`src/rtl/ssd_scan_driver_if.sv`:
```
// ---------------------------------------------------------------------------
// ssd_scan_driver_if
// Bundles the control, data and display signals of the multiplexed
// seven-segment scan driver so they travel as a single port.
//
// Signals (direction seen from the driver, i.e. the slave modport):
//   en          in   1 = scanning, 0 = display dark with counters held
//   value       in   hex nibbles, nibble k drives digit k (digit 0 rightmost)
//   dp          in   per-digit decimal point request
//   blank       in   per-digit forced blank
//   lz_en       in   leading-zero suppression enable
//   load        in   single-cycle strobe capturing value/dp/blank
//   SSD         out  segment pins, bit0 = A .. bit6 = G, bit7 = DP
//   d           out  digit enable pins, one-hot while scanning
//   frame_done  out  one-cycle pulse after each frame wrap
// ---------------------------------------------------------------------------
interface ssd_scan_driver_if #(
   parameter int NUM_DIGITS = 4
);
   logic                      en;
   logic [4*NUM_DIGITS-1:0]   value;
   logic [NUM_DIGITS-1:0]     dp;
   logic [NUM_DIGITS-1:0]     blank;
   logic                      lz_en;
   logic                      load;
   logic [7:0]                SSD;
   logic [NUM_DIGITS-1:0]     d;
   logic                      frame_done;

   // Host / testbench side: drives the controls, observes the pins.
   modport master (
      output en, value, dp, blank, lz_en, load,
      input  SSD, d, frame_done
   );

   // Driver side.
   modport slave (
      input  en, value, dp, blank, lz_en, load,
      output SSD, d, frame_done
   );
endinterface

```
`src/rtl/ssd_scan_driver.sv`:
```
// ---------------------------------------------------------------------------
// ssd_scan_driver
// Time-multiplexed seven-segment display driver. A prescaler divides clk so
// that each digit stays lit for SCAN_DIV cycles; a digit index walks through
// the digits and one full pass is a frame. New data is loaded into a pending
// register at any time and only moves into the display register at a frame
// wrap, so a frame is never torn. Supports per-digit decimal points, forced
// blanking and leading-zero suppression. Segment and digit outputs are
// registered (one cycle after the index / display register they reflect).
//
// Parameters:
//   NUM_DIGITS      number of multiplexed digits (1..8)
//   SCAN_DIV        clock cycles per digit (>= 2)
//   SEG_ACTIVE_LOW  1 = invert SSD and d at the pins
//
// Ports:
//   clk    in   clock, all state changes on the rising edge
//   rst_n  in   asynchronous active-low reset
//   bus    slave modport of ssd_scan_driver_if (controls, data, pins)
// ---------------------------------------------------------------------------
module ssd_scan_driver #(
   parameter int NUM_DIGITS     = 4,
   parameter int SCAN_DIV       = 100000,
   parameter bit SEG_ACTIVE_LOW = 1'b0
) (
   input  logic               clk,
   input  logic               rst_n,
   ssd_scan_driver_if.slave   bus
);

   localparam int PRESC_W = $clog2(SCAN_DIV);
   localparam int IDX_W   = (NUM_DIGITS > 1) ? $clog2(NUM_DIGITS) : 1;
   localparam int VAL_W   = 4 * NUM_DIGITS;

   localparam logic [PRESC_W-1:0] PRESC_LAST = PRESC_W'(SCAN_DIV - 1);
   localparam logic [IDX_W-1:0]   IDX_LAST   = IDX_W'(NUM_DIGITS - 1);

   // Segment pattern (bits G..A) for one hex nibble.
   function automatic logic [6:0] glyph(input logic [3:0] nib);
      logic [6:0] g;
      case (nib)
         4'h0:    g = 7'h3F;
         4'h1:    g = 7'h06;
         4'h2:    g = 7'h5B;
         4'h3:    g = 7'h4F;
         4'h4:    g = 7'h66;
         4'h5:    g = 7'h6D;
         4'h6:    g = 7'h7D;
         4'h7:    g = 7'h07;
         4'h8:    g = 7'h7F;
         4'h9:    g = 7'h6F;
         4'hA:    g = 7'h77;
         4'hB:    g = 7'h7C;
         4'hC:    g = 7'h39;
         4'hD:    g = 7'h5E;
         4'hE:    g = 7'h79;
         4'hF:    g = 7'h71;
         default: g = 7'h00;
      endcase
      return g;
   endfunction

   // Timing state
   logic [PRESC_W-1:0]    presc_r;
   logic [IDX_W-1:0]      idx_r;
   logic                  tick_s;
   logic                  wrap_s;

   // Pending and display registers
   logic [VAL_W-1:0]      pend_value_r;
   logic [NUM_DIGITS-1:0] pend_dp_r;
   logic [NUM_DIGITS-1:0] pend_blank_r;
   logic                  pend_valid_r;
   logic [VAL_W-1:0]      disp_value_r;
   logic [NUM_DIGITS-1:0] disp_dp_r;
   logic [NUM_DIGITS-1:0] disp_blank_r;

   // Output path
   logic [NUM_DIGITS-1:0] sup_s;
   logic [3:0]            cur_nib_s;
   logic                  cur_dp_s;
   logic                  cur_blank_s;
   logic                  cur_sup_s;
   logic [7:0]            seg_next_s;
   logic [NUM_DIGITS-1:0] dig_next_s;
   logic [7:0]            seg_r;
   logic [NUM_DIGITS-1:0] dig_r;
   logic                  frame_done_r;

   // tick only exists while enabled, so a disabled driver freezes both counters.
   assign tick_s = bus.en & (presc_r == PRESC_LAST);
   assign wrap_s = tick_s & (idx_r == IDX_LAST);

   // Prescaler: counts cycles spent on the current digit.
   always_ff @(posedge clk or negedge rst_n) begin
      if (!rst_n) begin
         presc_r <= {PRESC_W{1'b0}};
      end else if (tick_s) begin
         presc_r <= {PRESC_W{1'b0}};
      end else if (bus.en) begin
         presc_r <= presc_r + PRESC_W'(1);
      end else begin
         presc_r <= presc_r;
      end
   end

   // Digit index: advances on each tick, returns to 0 at the frame wrap.
   always_ff @(posedge clk or negedge rst_n) begin
      if (!rst_n) begin
         idx_r <= {IDX_W{1'b0}};
      end else if (wrap_s) begin
         idx_r <= {IDX_W{1'b0}};
      end else if (tick_s) begin
         idx_r <= idx_r + IDX_W'(1);
      end else begin
         idx_r <= idx_r;
      end
   end

   // Pending / display registers. A load landing on the wrap cycle bypasses
   // the pending stage so it is not delayed a whole frame.
   always_ff @(posedge clk or negedge rst_n) begin
      if (!rst_n) begin
         pend_value_r <= {VAL_W{1'b0}};
         pend_dp_r    <= {NUM_DIGITS{1'b0}};
         pend_blank_r <= {NUM_DIGITS{1'b0}};
         pend_valid_r <= 1'b0;
         disp_value_r <= {VAL_W{1'b0}};
         disp_dp_r    <= {NUM_DIGITS{1'b0}};
         disp_blank_r <= {NUM_DIGITS{1'b0}};
      end else if (bus.load && wrap_s) begin
         disp_value_r <= bus.value;
         disp_dp_r    <= bus.dp;
         disp_blank_r <= bus.blank;
         pend_valid_r <= 1'b0;
      end else if (bus.load) begin
         pend_value_r <= bus.value;
         pend_dp_r    <= bus.dp;
         pend_blank_r <= bus.blank;
         pend_valid_r <= 1'b1;
      end else if (wrap_s && pend_valid_r) begin
         disp_value_r <= pend_value_r;
         disp_dp_r    <= pend_dp_r;
         disp_blank_r <= pend_blank_r;
         pend_valid_r <= 1'b0;
      end else begin
         pend_valid_r <= pend_valid_r;
      end
   end

   // Leading-zero map: digit k is suppressed when it and every digit to its
   // left hold 0. Digit 0 is never suppressed so a zero value still shows '0'.
   always_comb begin
      logic zero_run;
      zero_run = 1'b1;
      sup_s    = {NUM_DIGITS{1'b0}};
      for (int k = NUM_DIGITS - 1; k >= 1; k--) begin
         zero_run = zero_run & (disp_value_r[4*k +: 4] == 4'h0);
         sup_s[k] = bus.lz_en & zero_run;
      end
   end

   // Select the current digit's data and build its segment pattern.
   always_comb begin
      cur_nib_s   = 4'h0;
      cur_dp_s    = 1'b0;
      cur_blank_s = 1'b0;
      cur_sup_s   = 1'b0;
      dig_next_s  = {NUM_DIGITS{1'b0}};
      for (int k = 0; k < NUM_DIGITS; k++) begin
         if (idx_r == IDX_W'(k)) begin
            cur_nib_s     = disp_value_r[4*k +: 4];
            cur_dp_s      = disp_dp_r[k];
            cur_blank_s   = disp_blank_r[k];
            cur_sup_s     = sup_s[k];
            dig_next_s[k] = 1'b1;
         end else begin
            dig_next_s[k] = 1'b0;
         end
      end
      // Blank wins over everything; suppression keeps only the decimal point.
      if (cur_blank_s) begin
         seg_next_s = 8'h00;
      end else if (cur_sup_s) begin
         seg_next_s = {cur_dp_s, 7'h00};
      end else begin
         seg_next_s = {cur_dp_s, glyph(cur_nib_s)};
      end
   end

   // Output registers, held dark while the scan is disabled.
   always_ff @(posedge clk or negedge rst_n) begin
      if (!rst_n) begin
         seg_r <= 8'h00;
         dig_r <= {NUM_DIGITS{1'b0}};
      end else if (bus.en) begin
         seg_r <= seg_next_s;
         dig_r <= dig_next_s;
      end else begin
         seg_r <= 8'h00;
         dig_r <= {NUM_DIGITS{1'b0}};
      end
   end

   // Frame pulse: high for the single cycle following a wrap.
   always_ff @(posedge clk or negedge rst_n) begin
      if (!rst_n) begin
         frame_done_r <= 1'b0;
      end else begin
         frame_done_r <= wrap_s;
      end
   end

   // Polarity is applied only at the pins; the logical state is unchanged.
   assign bus.SSD        = seg_r ^ {8{SEG_ACTIVE_LOW}};
   assign bus.d          = dig_r ^ {NUM_DIGITS{SEG_ACTIVE_LOW}};
   assign bus.frame_done = frame_done_r;

endmodule

```
`src/flat_wrapper.sv`:
```
// flat-port wrapper written by rule: the top's interface ports become plain ports
module ssd_scan_driver_flat 
#(
   parameter int NUM_DIGITS     = 4,
   parameter int SCAN_DIV       = 100000,
   parameter bit SEG_ACTIVE_LOW = 1'b0
)
  (clk, rst_n, bus_en, bus_value, bus_dp, bus_blank, bus_lz_en, bus_load, bus_SSD, bus_d, bus_frame_done);
  ssd_scan_driver_if #(.NUM_DIGITS(NUM_DIGITS)) bus_i ();
  input  logic clk;
  input  logic rst_n;
  input wire logic [$bits(bus_i.en)-1:0] bus_en;
  input wire logic [$bits(bus_i.value)-1:0] bus_value;
  input wire logic [$bits(bus_i.dp)-1:0] bus_dp;
  input wire logic [$bits(bus_i.blank)-1:0] bus_blank;
  input wire logic [$bits(bus_i.lz_en)-1:0] bus_lz_en;
  input wire logic [$bits(bus_i.load)-1:0] bus_load;
  output wire logic [$bits(bus_i.SSD)-1:0] bus_SSD;
  output wire logic [$bits(bus_i.d)-1:0] bus_d;
  output wire logic [$bits(bus_i.frame_done)-1:0] bus_frame_done;
  assign bus_i.en = bus_en;
  assign bus_i.value = bus_value;
  assign bus_i.dp = bus_dp;
  assign bus_i.blank = bus_blank;
  assign bus_i.lz_en = bus_lz_en;
  assign bus_i.load = bus_load;
  assign bus_SSD = bus_i.SSD;
  assign bus_d = bus_i.d;
  assign bus_frame_done = bus_i.frame_done;
  ssd_scan_driver #(.NUM_DIGITS(NUM_DIGITS), .SCAN_DIV(SCAN_DIV), .SEG_ACTIVE_LOW(SEG_ACTIVE_LOW)) u_core (.clk(clk), .rst_n(rst_n), .bus(bus_i));
endmodule
```
`config.mk`:
```
export PLATFORM = asap7
export DESIGN_NAME = ssd_scan_driver_flat
export DESIGN_NICKNAME = d
export VERILOG_FILES = /design/src/rtl/ssd_scan_driver_if.sv /design/src/rtl/ssd_scan_driver.sv /design/src/flat_wrapper.sv
export SDC_FILE = /design/constraint.sdc
export NUM_CORES = 1
export LEC_CHECK = 0
export ABC_AREA = 1
export BUFFER_PORTS_ARGS = -buffer_cell BUFx2_ASAP7_75t_R
export CORE_MARGIN = 1
export CORE_UTILIZATION = 37
export CORNER = WC
export CTS_BUF_LIST = BUFx4_ASAP7_75t_R BUFx8_ASAP7_75t_R BUFx16f_ASAP7_75t_R
export DETAILED_ROUTE_END_ITERATION = 10
export PLACE_DENSITY_LB_ADDON = 0.08
export SKIP_LAST_GASP = 1
export SYNTH_ARGS = -nofsm -noshare
export SYNTH_HDL_FRONTEND = slang
export SYNTH_SLANG_ARGS = --single-unit
```
`constraint.sdc`:
```
# times in ps, capacitances in fF
create_clock -name clk -period 510 [get_ports clk]
set_input_delay 76.5 -clock clk [delete_from_list [all_inputs] [get_ports clk]]
set_output_delay 76.5 -clock clk [all_outputs]
set_load 2 [all_outputs]
```
==> run metrics, run 1 <==
largest net degree at the start of global routing 49; clock network power share 0.313; I/O pin count between 40 and 50; Final Critical Period 485 ps; Final ANT Viol Nets 0; DR WL/cell 1.68 um; Syn-to-layout area delta 16.4%; Mapped Cells ~540; Nets around 700; fmax 2.06 GHz; drt pass-1 iters 3; commonest non-fill, non-tap cell in the layout INVx1; dpl cells ~760; vias in the first global route around 4400; core area 193 um^2; Critical Path Start Type register; clk buf depth 2; # fillers approximately 1100; DIE WIDTH approximately 16 um; Worst Skew approximately 8 ps; Max Cap Viol 0; CTS buffer count 9; YS warnings 1; DR vias 4644; RSZ-0062 raised after global routing no; CTS root buffer BUFx4; GR Layer Usage M4 0.0156; Setup TNS 0 ps; post-CTS resize count 0; Cell variety after synth 29; Sw Share 0.344; gp weighted congestion 0.571; Clock Latency Late Sink about 95 ps; global-route M2 utilization 0.155; top cell type's share of synthesized area 0.420; Pleak approximately 840 nW; clk slew on worst S/H paths around 40 ps; Power Internal around 0.19 mW; non-filler instance count after layout approximately 780; layout cell share with drive strength beyond 1 0.194; final hold violation count 0; global-route wire length before repair 2160 um; full die area 258 um^2; Remaining DRCs 0; run status finished, final reports clean; Post-CTS Setup Bufs 0; M3 Use GR 0.125; Avg Inst Size Synth roughly 0.14 um^2; CTS sink count between 80 and 90; DPL Wire Length 976 um; Max-slew headroom 0.291; reg2reg path depth 10; Overall Global Routing Usage 0.0648; Synth Register Bits 81; Reg power frac 0.454; Mapped Area ~73 um^2; hold path startpoint bus_value[7]; most frequent cells in the layout INVx1 (105), OAI21x1 (82), DFFASRHQNx1 (81), TIEHIx1 (81), BUFx2 (63); VDD IR max roughly 1.5 mV; Gate power share 0.233; die height about 16 um; Detailed Route WL 1310 um; critical path startpoint u_core.idx_r[1]; Antenna diodes 0; Arr. time, crit path 548 ps; Synth area leader DFFASRHQNx1; Worst R2R Setup Slack roughly 25 ps; Setup crit end kind register; Least-Margin Pin Slew approximately 230 ps; CTS tree done; remaining global-route overflow 0; CTS H-tree depth 3; Worst EP required 573 ps; FF-to-FF Start u_core.idx_r[1]; final slew viol count 0; 1st-iter DRT viols around 110; worst setup path class reg -> reg; num rows 51; Hold Buf Count CTS 0; Most Crowded Layer GR M2; Psw 0.0981 mW; r2r endpoint u_core.bus.SSD[6]; PD cells 3360 mW/mm^2; final setup vio count 0; worst hold path cell count 3; WHS Endpoint u_core.pend_value_r[7]; IO buf count 41; final period utilization 0.951; ranking of synthesized cells by area DFFASRHQNx1 (42%), OAI21x1 (13%), NAND2x1 (6.9%); sequential-to-total area share from yosys stat 0.420; post-layout util 0.441; vias per cell 5.95; worst hold-check path type in -> reg; Crit Path Max Fanout 6; Initial Util 0.379
## synthesized netlist by cell type
library cell and count:
INVx1 107, OAI21x1 82, DFFASRHQNx1 81, NAND2x1 58, AOI21x1 39, NAND3x1 30, NOR2x1 30, BUFx2 24
AND2x2 20, AND3x1 14, AO21x1 12, XOR2x2 8, AOI22x1 5, AND4x1 3, BUFx3 3, NOR3x1 3
OA21x2 3, INVx2 2, OAI22x1 2, AOI211x1 1, AOI221x1 1, BUFx4f 1, NAND2x2 1, NAND3x2 1
NOR2x2 1, OR2x2 1, OR4x1 1, TIEHIx1 1, XNOR2x2 1
## final cells by class
class | instances | area, um^2 | area share
Tap cell | 102 | 2.97 | 0.0350
Inverter | 109 | 4.83 | 0.0568
Multi-Input combinational cell | 317 | 35.4 | 0.416
Timing Repair Buffer | 75 | 5.96 | 0.0702
Sequential cell | 81 | 30.7 | 0.361
Tie cell | 81 | 3.54 | 0.0417
Clock inverter | 5 | 0.350 | 0.00412
Clock buffer | 11 | 1.27 | 0.0149
## routing by layer
| layer | part of all wire | vias up | wire (um) |
|---|---|---|---|
| M7 | 0 | - | 0 |
| M6 | 0 | 0 | 0 |
| M5 | 0.031 | 0 | 40 |
| M4 | 0.040 | 31 | 52 |
| M3 | 0.48 | 122 | 628 |
| M2 | 0.45 | 2613 | 588 |
| M1 | - | 1878 | - |
## worst max path at each step
stage / endpoint / slack [ps]
floorplan: u_core.disp_value_r[3] / 45
global placement: u_core.presc_r[15] / 28
detailed placement: u_core.presc_r[15] / 27
CTS: u_core.bus.SSD[6] / 23
global route: u_core.bus.SSD[6] / 1
finish: u_core.bus.SSD[6] / 25
## state kept, by name (all words and copies together) (netlist names)
signal / count
u_core.disp_dp_r: 4
u_core.idx_r: 2
u_core.pend_dp_r: 4
u_core.presc_r: 17
u_core.pend_valid_r: 1
u_core.bus.frame_done: 1
u_core.disp_blank_r: 4
u_core.disp_value_r: 16
u_core.pend_blank_r: 4
u_core.bus.SSD: 8
u_core.bus.d: 4
u_core.pend_value_r: 16
## through the flow
stage          setup slack [ps]  power [mW]  hold slack, ps  instance area, um^2
3_3_place_gp               28.3       0.198            86.8                 82.8
6_report                   25.0       0.285            6.36                 85.0
5_1_grt                    1.47       0.298           0.234                 85.0
2_1_floorplan              44.7       0.186            48.3                 76.5
4_1_cts                    22.5       0.288            1.65                 84.4
3_5_place_dp               26.8       0.199            89.3                 82.8
## worst max-delay path, cell delays in order, from the launching register on
cell	delay, ps
DFFASRHQNx1	121
BUFx2	52
INVx1	22
NOR2x1	34
INVx1	25
OAI22x1	20
NOR2x1	51
INVx2	41
NOR2x1	34
NOR2x1	30
AOI21x1	23
## power by group through the flow
stage               sequential [mW]  combinational (mW)  clock [mW]
floorplan                     0.133              0.0527           0
global placement              0.133              0.0656           0
detailed placement            0.133              0.0659           0
CTS                           0.130              0.0663      0.0923
global route                  0.130              0.0710      0.0970
finish                        0.130              0.0665      0.0894
## cells by family (layout without fill, tap and decap cells)
family	count (synthesis)	count (layout)	share of synthesized area
buffers and inverters	137	200	0.0948
XOR/XNOR	9	9	0.0198
AND/OR/NAND/NOR	163	163	0.233
AO/OA/AOI/OAI	145	145	0.231
flip-flops	81	81	0.420
other	1	81	0.000599
(Power assumes the default switching activity.)
==> inputs of run 2 (changes only) <==
BUFFER_PORTS_ARGS = -buffer_cell BUFx4_ASAP7_75t_R   (was -buffer_cell BUFx2_ASAP7_75t_R)
==> run 2 against run 1 <==
Against the previous run: die area did not move; register-to-register slack improved by 8 ps; fmax rose by 1.6%; first-iteration DRC count fell by 46%; global-route usage did not move; power fell by 0.84%; worst setup slack improved by 7.6 ps; clock-buffer cell count rose by 1; hold slack improved by 7.3 ps; routed wire length barely moved.
==> run metrics, run 2 (synthesized netlist as in run 1, its figures left out) <==
M4 wire len 66 um (was 52 um); Max-slew headroom 0.283 (was 0.291); Overall Global Routing Usage 0.0648 (unchanged); clk slew on worst S/H paths 38 ps (was 40 ps); registers with the most flip-flops u_core.presc_r x17, u_core.disp_value_r x16, u_core.pend_value_r x16 (unchanged); Nets 693 (was 703); vias in the first global route 4364 (was 4436); IO buf count 41 (unchanged); CTS buffer count 9 (unchanged); DR vias 4602 (was 4644); # fillers 1017 (was 1053); final hold violation count 0 (unchanged); Pleak 854 nW (was 840 nW); Clock Latency Late Sink 93 ps (was 95 ps); Worst Skew 7.03 ps (was 7.86 ps); RSZ-0062 raised after global routing no (unchanged); Setup TNS 0 ps (unchanged); drt pass-1 iters 3 (unchanged); Initial Util 0.379 (unchanged); 1st-iter DRT viols 58 (was 108); Final Critical Period 477 ps (was 485 ps); final slew viol count 0 (unchanged); vias per cell 5.98 (was 5.95); full die area 258 um^2 (unchanged); Syn-to-layout area delta 16.5% (was 16.4%); global-route wire length before repair 2170 um (was 2160 um); CTS root buffer BUFx4 (unchanged); Arr. time, crit path 540 ps (was 548 ps); Worst EP required 572 ps (was 573 ps); worst hold-check path type in -> async (was in -> reg); num rows 51 (unchanged); Least-Margin Pin Slew 229 ps (was 227 ps); Worst R2R Setup Slack 33 ps (was 25 ps); Setup crit end kind register (unchanged); clk buf depth 2 (unchanged); most frequent cells in the layout INVx1 (105), OAI21x1 (82), DFFASRHQNx1 (81), TIEHIx1 (81), NAND2x1 (58) (was INVx1 (105), OAI21x1 (82), DFFASRHQNx1 (81), TIEHIx1 (81), BUFx2 (63)); wire length on M3 632 um (was 628 um); CTS H-tree depth 3 (unchanged); Remaining DRCs 0 (unchanged); Detailed Route WL 1310 um (about the same); hold slack 13.7 ps (was 6.36 ps); worst setup path class reg -> reg (unchanged); PD cells 3330 mW/mm^2 (was 3360 mW/mm^2); max reg flops 17 (unchanged); Critical Path Start Type register (unchanged); Antenna diodes 0 (unchanged); largest reg by FF count u_core.presc_r (unchanged); Final ANT Viol Nets 0 (unchanged); VDD IR max 1.46 mV (was 1.51 mV); CTS sink count 81 (unchanged); final setup vio count 0 (unchanged); DIE WIDTH 16.0 um (unchanged); area occupied by multi-input gates 35.4 um^2 (unchanged); core area 193 um^2 (unchanged); DPL Wire Length 982 um (was 976 um); Max Cap Viol 0 (unchanged); run status finished, final reports clean (unchanged); Crit Path Max Fanout 7 (was 6); post-CTS resize count 0 (unchanged); remaining global-route overflow 0 (unchanged); die height 16.0 um (unchanged); largest net degree at the start of global routing 49 (unchanged); DR WL/cell 1.70 um (was 1.68 um); fmax 2.09 GHz (was 2.06 GHz); CTS tree done (unchanged); I/O pin count 42 (unchanged); final period utilization 0.936 (was 0.951); gp weighted congestion 0.551 (was 0.571); layout cell share with drive strength beyond 1 0.181 (was 0.194); M2 WL 570 um (was 588 um); commonest non-fill, non-tap cell in the layout INVx1 (unchanged); register area 30.7 um^2 (unchanged)
run 2: report_power, final:
| part | internal [mW] | total, mW | switching (mW) |
|---|---|---|---|
| sequential | 0.122 | 0.130 | 0.00755 |
| combinational | 0.0278 | 0.0673 | 0.0389 |
| clock | 0.0371 | 0.0862 | 0.0490 |
run 2: layout make-up:
class                           count  share of cell area
Clock inverter                      3             0.00240
Tap cell                          102              0.0350
Inverter                          109              0.0567
Clock buffer                       12              0.0153
Multi-Input combinational cell    317               0.416
Sequential cell                    81               0.361
Timing Repair Buffer               65              0.0720
Tie cell                           81              0.0417
run 2: per-layer routing:
layer | part of all wire | track usage | vias up
M2 | 0.44 | 0.160 | 2581
M3 | 0.48 | 0.122 | 133
M5 | 0.030 | 0.0217 | 0
M1 | - | - | 1857
M7 | 0 | 0 | -
M4 | 0.050 | 0.0150 | 31
M6 | 0 | 0 | 0
run 2: metrics by stage:
step	instance area, um^2	utilization	total power, mW	std cells	worst slack, ps
after global placement	83.5	0.433	0.200	754	31.6
after detailed placement	83.5	0.433	0.201	754	23.6
final	85.0	0.442	0.283	770	32.6
after CTS	85.0	0.441	0.286	769	16.4
after global routing	85.0	0.442	0.296	770	10.3
after floorplan	76.5	-	0.186	616	44.7
run 2: worst max-delay path, stage by stage, from the launching register on:
cell         delay (ps)
DFFASRHQNx1         115
BUFx2                49
NAND2x1              24
INVx1                41
NAND2x1              30
AOI21x1              45
AND2x2               59
NOR2x1               28
NOR2x1               29
AOI21x1              23
run 2: worst paths after layout:
path,to,depth (start not counted),startpoint
min reg2reg,u_core.presc_r[3],1,u_core.presc_r[3]
max in group asynchronous,u_core.pend_dp_r[3],2,rst_n
max,u_core.bus.SSD[6],9,u_core.idx_r[0]
max reg2reg,u_core.bus.SSD[6],9,u_core.idx_r[0]
min,u_core.presc_r[1],1,rst_n
min in group clk,u_core.pend_value_r[1],3,bus_value[1]
run 2: what timing repair did:
action                                 in CTS  in global routing
setup buffers                               0                  1
hold buffers                                0                  0
endpoints found under the hold margin       0                  0
setup endpoints to repair                   0                  2
==> inputs of run 3 (changes only) <==
ABC_AREA = 0   (was 1)
==> run 3 against run 2 <==
Against the previous run: via count shrank 1.2%; cell area shrank 8.9%; combinational power grew 4.3%; synthesized cell count shrank 13%; clock skew shrank 0.97 ps; worst setup slack lost 3.6 ps; hold slack lost 1.4 ps; flip-flop and latch count is the same; sequential power grew 12%; largest cell class is now sequential cells; routed wire length grew 1.5%; fmax shrank 0.75%.
==> run metrics, run 3 <==
DR WL/cell 1.95 um (was 1.70 um); Post-CTS Setup Bufs 0 (unchanged); largest reg by FF count u_core.presc_r (unchanged); Crit Path Max Fanout 12 (was 7); Mapped Cells 464 (was 536); Design Area, Final 77.5 um^2 (was 85.0 um^2); clk buf depth 2 (unchanged); Worst EP required 576 ps (was 572 ps); post-layout util 0.439 (was 0.442); Initial Util 0.376 (was 0.379); CTS sink count 81 (unchanged); Arr. time, crit path 547 ps (was 540 ps); Synth area leader DFFASRHQNx1 (unchanged); largest net degree at the start of global routing 53 (was 49); simple-gate share of the synthesized area 0.152 (was 0.233); Antenna diodes 0 (unchanged); Overall Global Routing Usage 0.0686 (was 0.0648); top cell type's share of synthesized area 0.462 (was 0.420); Setup crit end kind register (unchanged); Final Critical Period 481 ps (was 477 ps); DIE WIDTH 15.4 um (was 16.0 um); IO buf count 41 (unchanged); global-route wire length before repair 2110 um (was 2170 um); Async SR Flop Fraction 1.00 (unchanged); PD cells 3950 mW/mm^2 (was 3330 mW/mm^2); vias per cell 6.66 (was 5.98); Avg Inst Size Synth 0.143 um^2 (was 0.136 um^2); Least-Margin Pin Slew 200 ps (was 229 ps); Synth Register Bits 81 (unchanged); clk slew on worst S/H paths 36 ps (was 38 ps); CTS H-tree depth 3 (unchanged); Remaining DRCs 0 (unchanged); final slew viol count 0 (unchanged); max reg flops 17 (unchanged); Worst R2R Setup Slack 29 ps (was 33 ps); full die area 237 um^2 (was 258 um^2); Worst Skew 6.06 ps (was 7.03 ps); Pleak 814 nW (was 854 nW); vias in the first global route 4091 (was 4364); xor and xnor area share after synthesis 0.0290 (was 0.0198); final period utilization 0.943 (was 0.936); die height 15.4 um (was 16.0 um); most frequent cell after synthesis DFFASRHQNx1 (was INVx1); DPL Wire Length 885 um (was 982 um); Max Cap Viol 0 (unchanged); dpl cells 668 (was 754); Detailed Route WL 1330 um (was 1310 um); DP Area 75.9 um^2 (was 83.5 um^2); most frequent cells in the layout DFFASRHQNx1 (81), TIEHIx1 (81), AO21x1 (77) (was INVx1 (105), OAI21x1 (82), DFFASRHQNx1 (81), TIEHIx1 (81), NAND2x1 (58)); Clock Latency Late Sink 93 ps (about the same); gp weighted congestion 0.519 (was 0.551); worst setup path class reg -> reg (unchanged); YS warnings 1 (unchanged); I/O pin count 42 (unchanged); setup ws final 29.0 ps (was 32.6 ps); num rows 49 (was 51); largest family of logic cells by synthesized area compound AO/OA/AOI/OAI gates (was simple AND/OR/NAND/NOR gates); Cell variety after synth 34 (was 29); CTS root buffer BUFx4 (unchanged); r2r endpoint u_core.disp_blank_r[0] (was u_core.bus.SSD[6]); FF-to-FF Start u_core.presc_r[0] (was u_core.idx_r[0]); Nets 610 (was 693); Primary FF master, synth DFFASRHQNx1 (unchanged); adder-cell area share of the yosys netlist 0.00198 (was 0); hold slack 12.3 ps (was 13.7 ps); Critical Path Start Type register (unchanged); Max-slew headroom 0.375 (was 0.283); # fillers 952 (was 1017); ranking of synthesized cells by area DFFASRHQNx1 (46%), AO21x1 (10%), OA211x2 (6.7%) (was DFFASRHQNx1 (42%), OAI21x1 (13%), NAND2x1 (6.9%)); CTS buffer count 9 (unchanged); non-filler instance count after layout 682 (was 770); Mapped Area 66.4 um^2 (was 73.0 um^2); Place WS 31.0 ps (was 23.6 ps); Syn-to-layout area delta 16.7% (was 16.5%); power consumption 0.306 mW (was 0.283 mW); post-CTS resize count 0 (unchanged); Compound-Gate Fraction of Synth Area 0.274 (was 0.231); synth cell count leaders DFFASRHQNx1 (81), AO21x1 (77), INVx1 (57) (was INVx1 (107), OAI21x1 (82), DFFASRHQNx1 (81)); CTS tree done (unchanged); Hold Buf Count CTS 0 (unchanged); registers with the most flip-flops u_core.presc_r x17, u_core.disp_value_r x16, u_core.pend_value_r x16 (unchanged); sequential-to-total area share from yosys stat 0.462 (was 0.420); final setup vio count 0 (unchanged); Setup TNS 0 ps (unchanged); worst hold-check path type in -> async (unchanged); Final ANT Viol Nets 0 (unchanged); remaining global-route overflow 0 (unchanged); core area 176 um^2 (was 193 um^2); DR vias 4545 (was 4602); fmax 2.08 GHz (was 2.09 GHz); final hold violation count 0 (unchanged); 1st-iter DRT viols 106 (was 58); VDD IR max 1.37 mV (was 1.46 mV); reg2reg path depth 7 (was 9); layout cell share with drive strength beyond 1 0.288 (was 0.181); drt pass-1 iters 3 (unchanged); run status finished, final reports clean (unchanged); RSZ-0062 raised after global routing no (unchanged)
-- run 3: worst max-delay path, stage by stage (launching register included) --
cell and delay [ps]:
DFFASRHQNx1 96, BUFx2 47, NOR2x1 19, AND4x1 67
AND4x1 71, BUFx2 69, OA211x2 54, AO21x1 29
-- run 3: final cells by class --
| type | instances | area, um^2 | area share |
|---|---|---|---|
| sequential | 81 | 30.7 | 0.396 |
| multi-input combinational | 291 | 30.4 | 0.392 |
| timing repair buffer | 59 | 5.88 | 0.0758 |
| tie | 81 | 3.54 | 0.0457 |
| tap | 98 | 2.86 | 0.0369 |
| inverter | 58 | 2.57 | 0.0331 |
| clock buffer | 14 | 1.57 | 0.0203 |
-- run 3: routing by layer --
metal  GRT usage  routed length (um)
M6             0                   0
M5        0.0183                  28
M3         0.125                 615
M2         0.173                 596
M4        0.0215                  88
M7             0                   0
-- run 3: report_power, final --
part,total (mW),switching [mW],internal [mW]
Clock,0.0902,0.0470,0.0432
Combinational,0.0702,0.0341,0.0355
Sequential,0.146,0.0117,0.134
Total,0.306,0.0928,0.213
-- run 3: logic make-up (layout without fill, tap and decap cells) --
group | count (synthesis) | in the layout
AO/OA/AOI/OAI | 167 | 167
XOR/XNOR | 12 | 12
adder cells (fa/ha/maj) | 1 | 1
buffers and inverters | 91 | 131
flip-flops | 81 | 81
other | 1 | 81
AND/OR/NAND/NOR | 111 | 111
-- run 3: worst max path at each step --
stage                            startpoint                 endpoint  slack [ps]  depth (start not counted)
after floorplan           u_core.presc_r[0]  u_core.pend_value_r[15]          32                          6
after global placement               bus_en  u_core.pend_value_r[15]          31                          6
after detailed placement             bus_en  u_core.pend_value_r[15]          31                          6
after CTS                 u_core.presc_r[0]      u_core.disp_dp_r[2]          28                          7
after global routing      u_core.presc_r[0]      u_core.disp_dp_r[2]          14                          7
final                     u_core.presc_r[0]   u_core.disp_blank_r[0]          29                          7
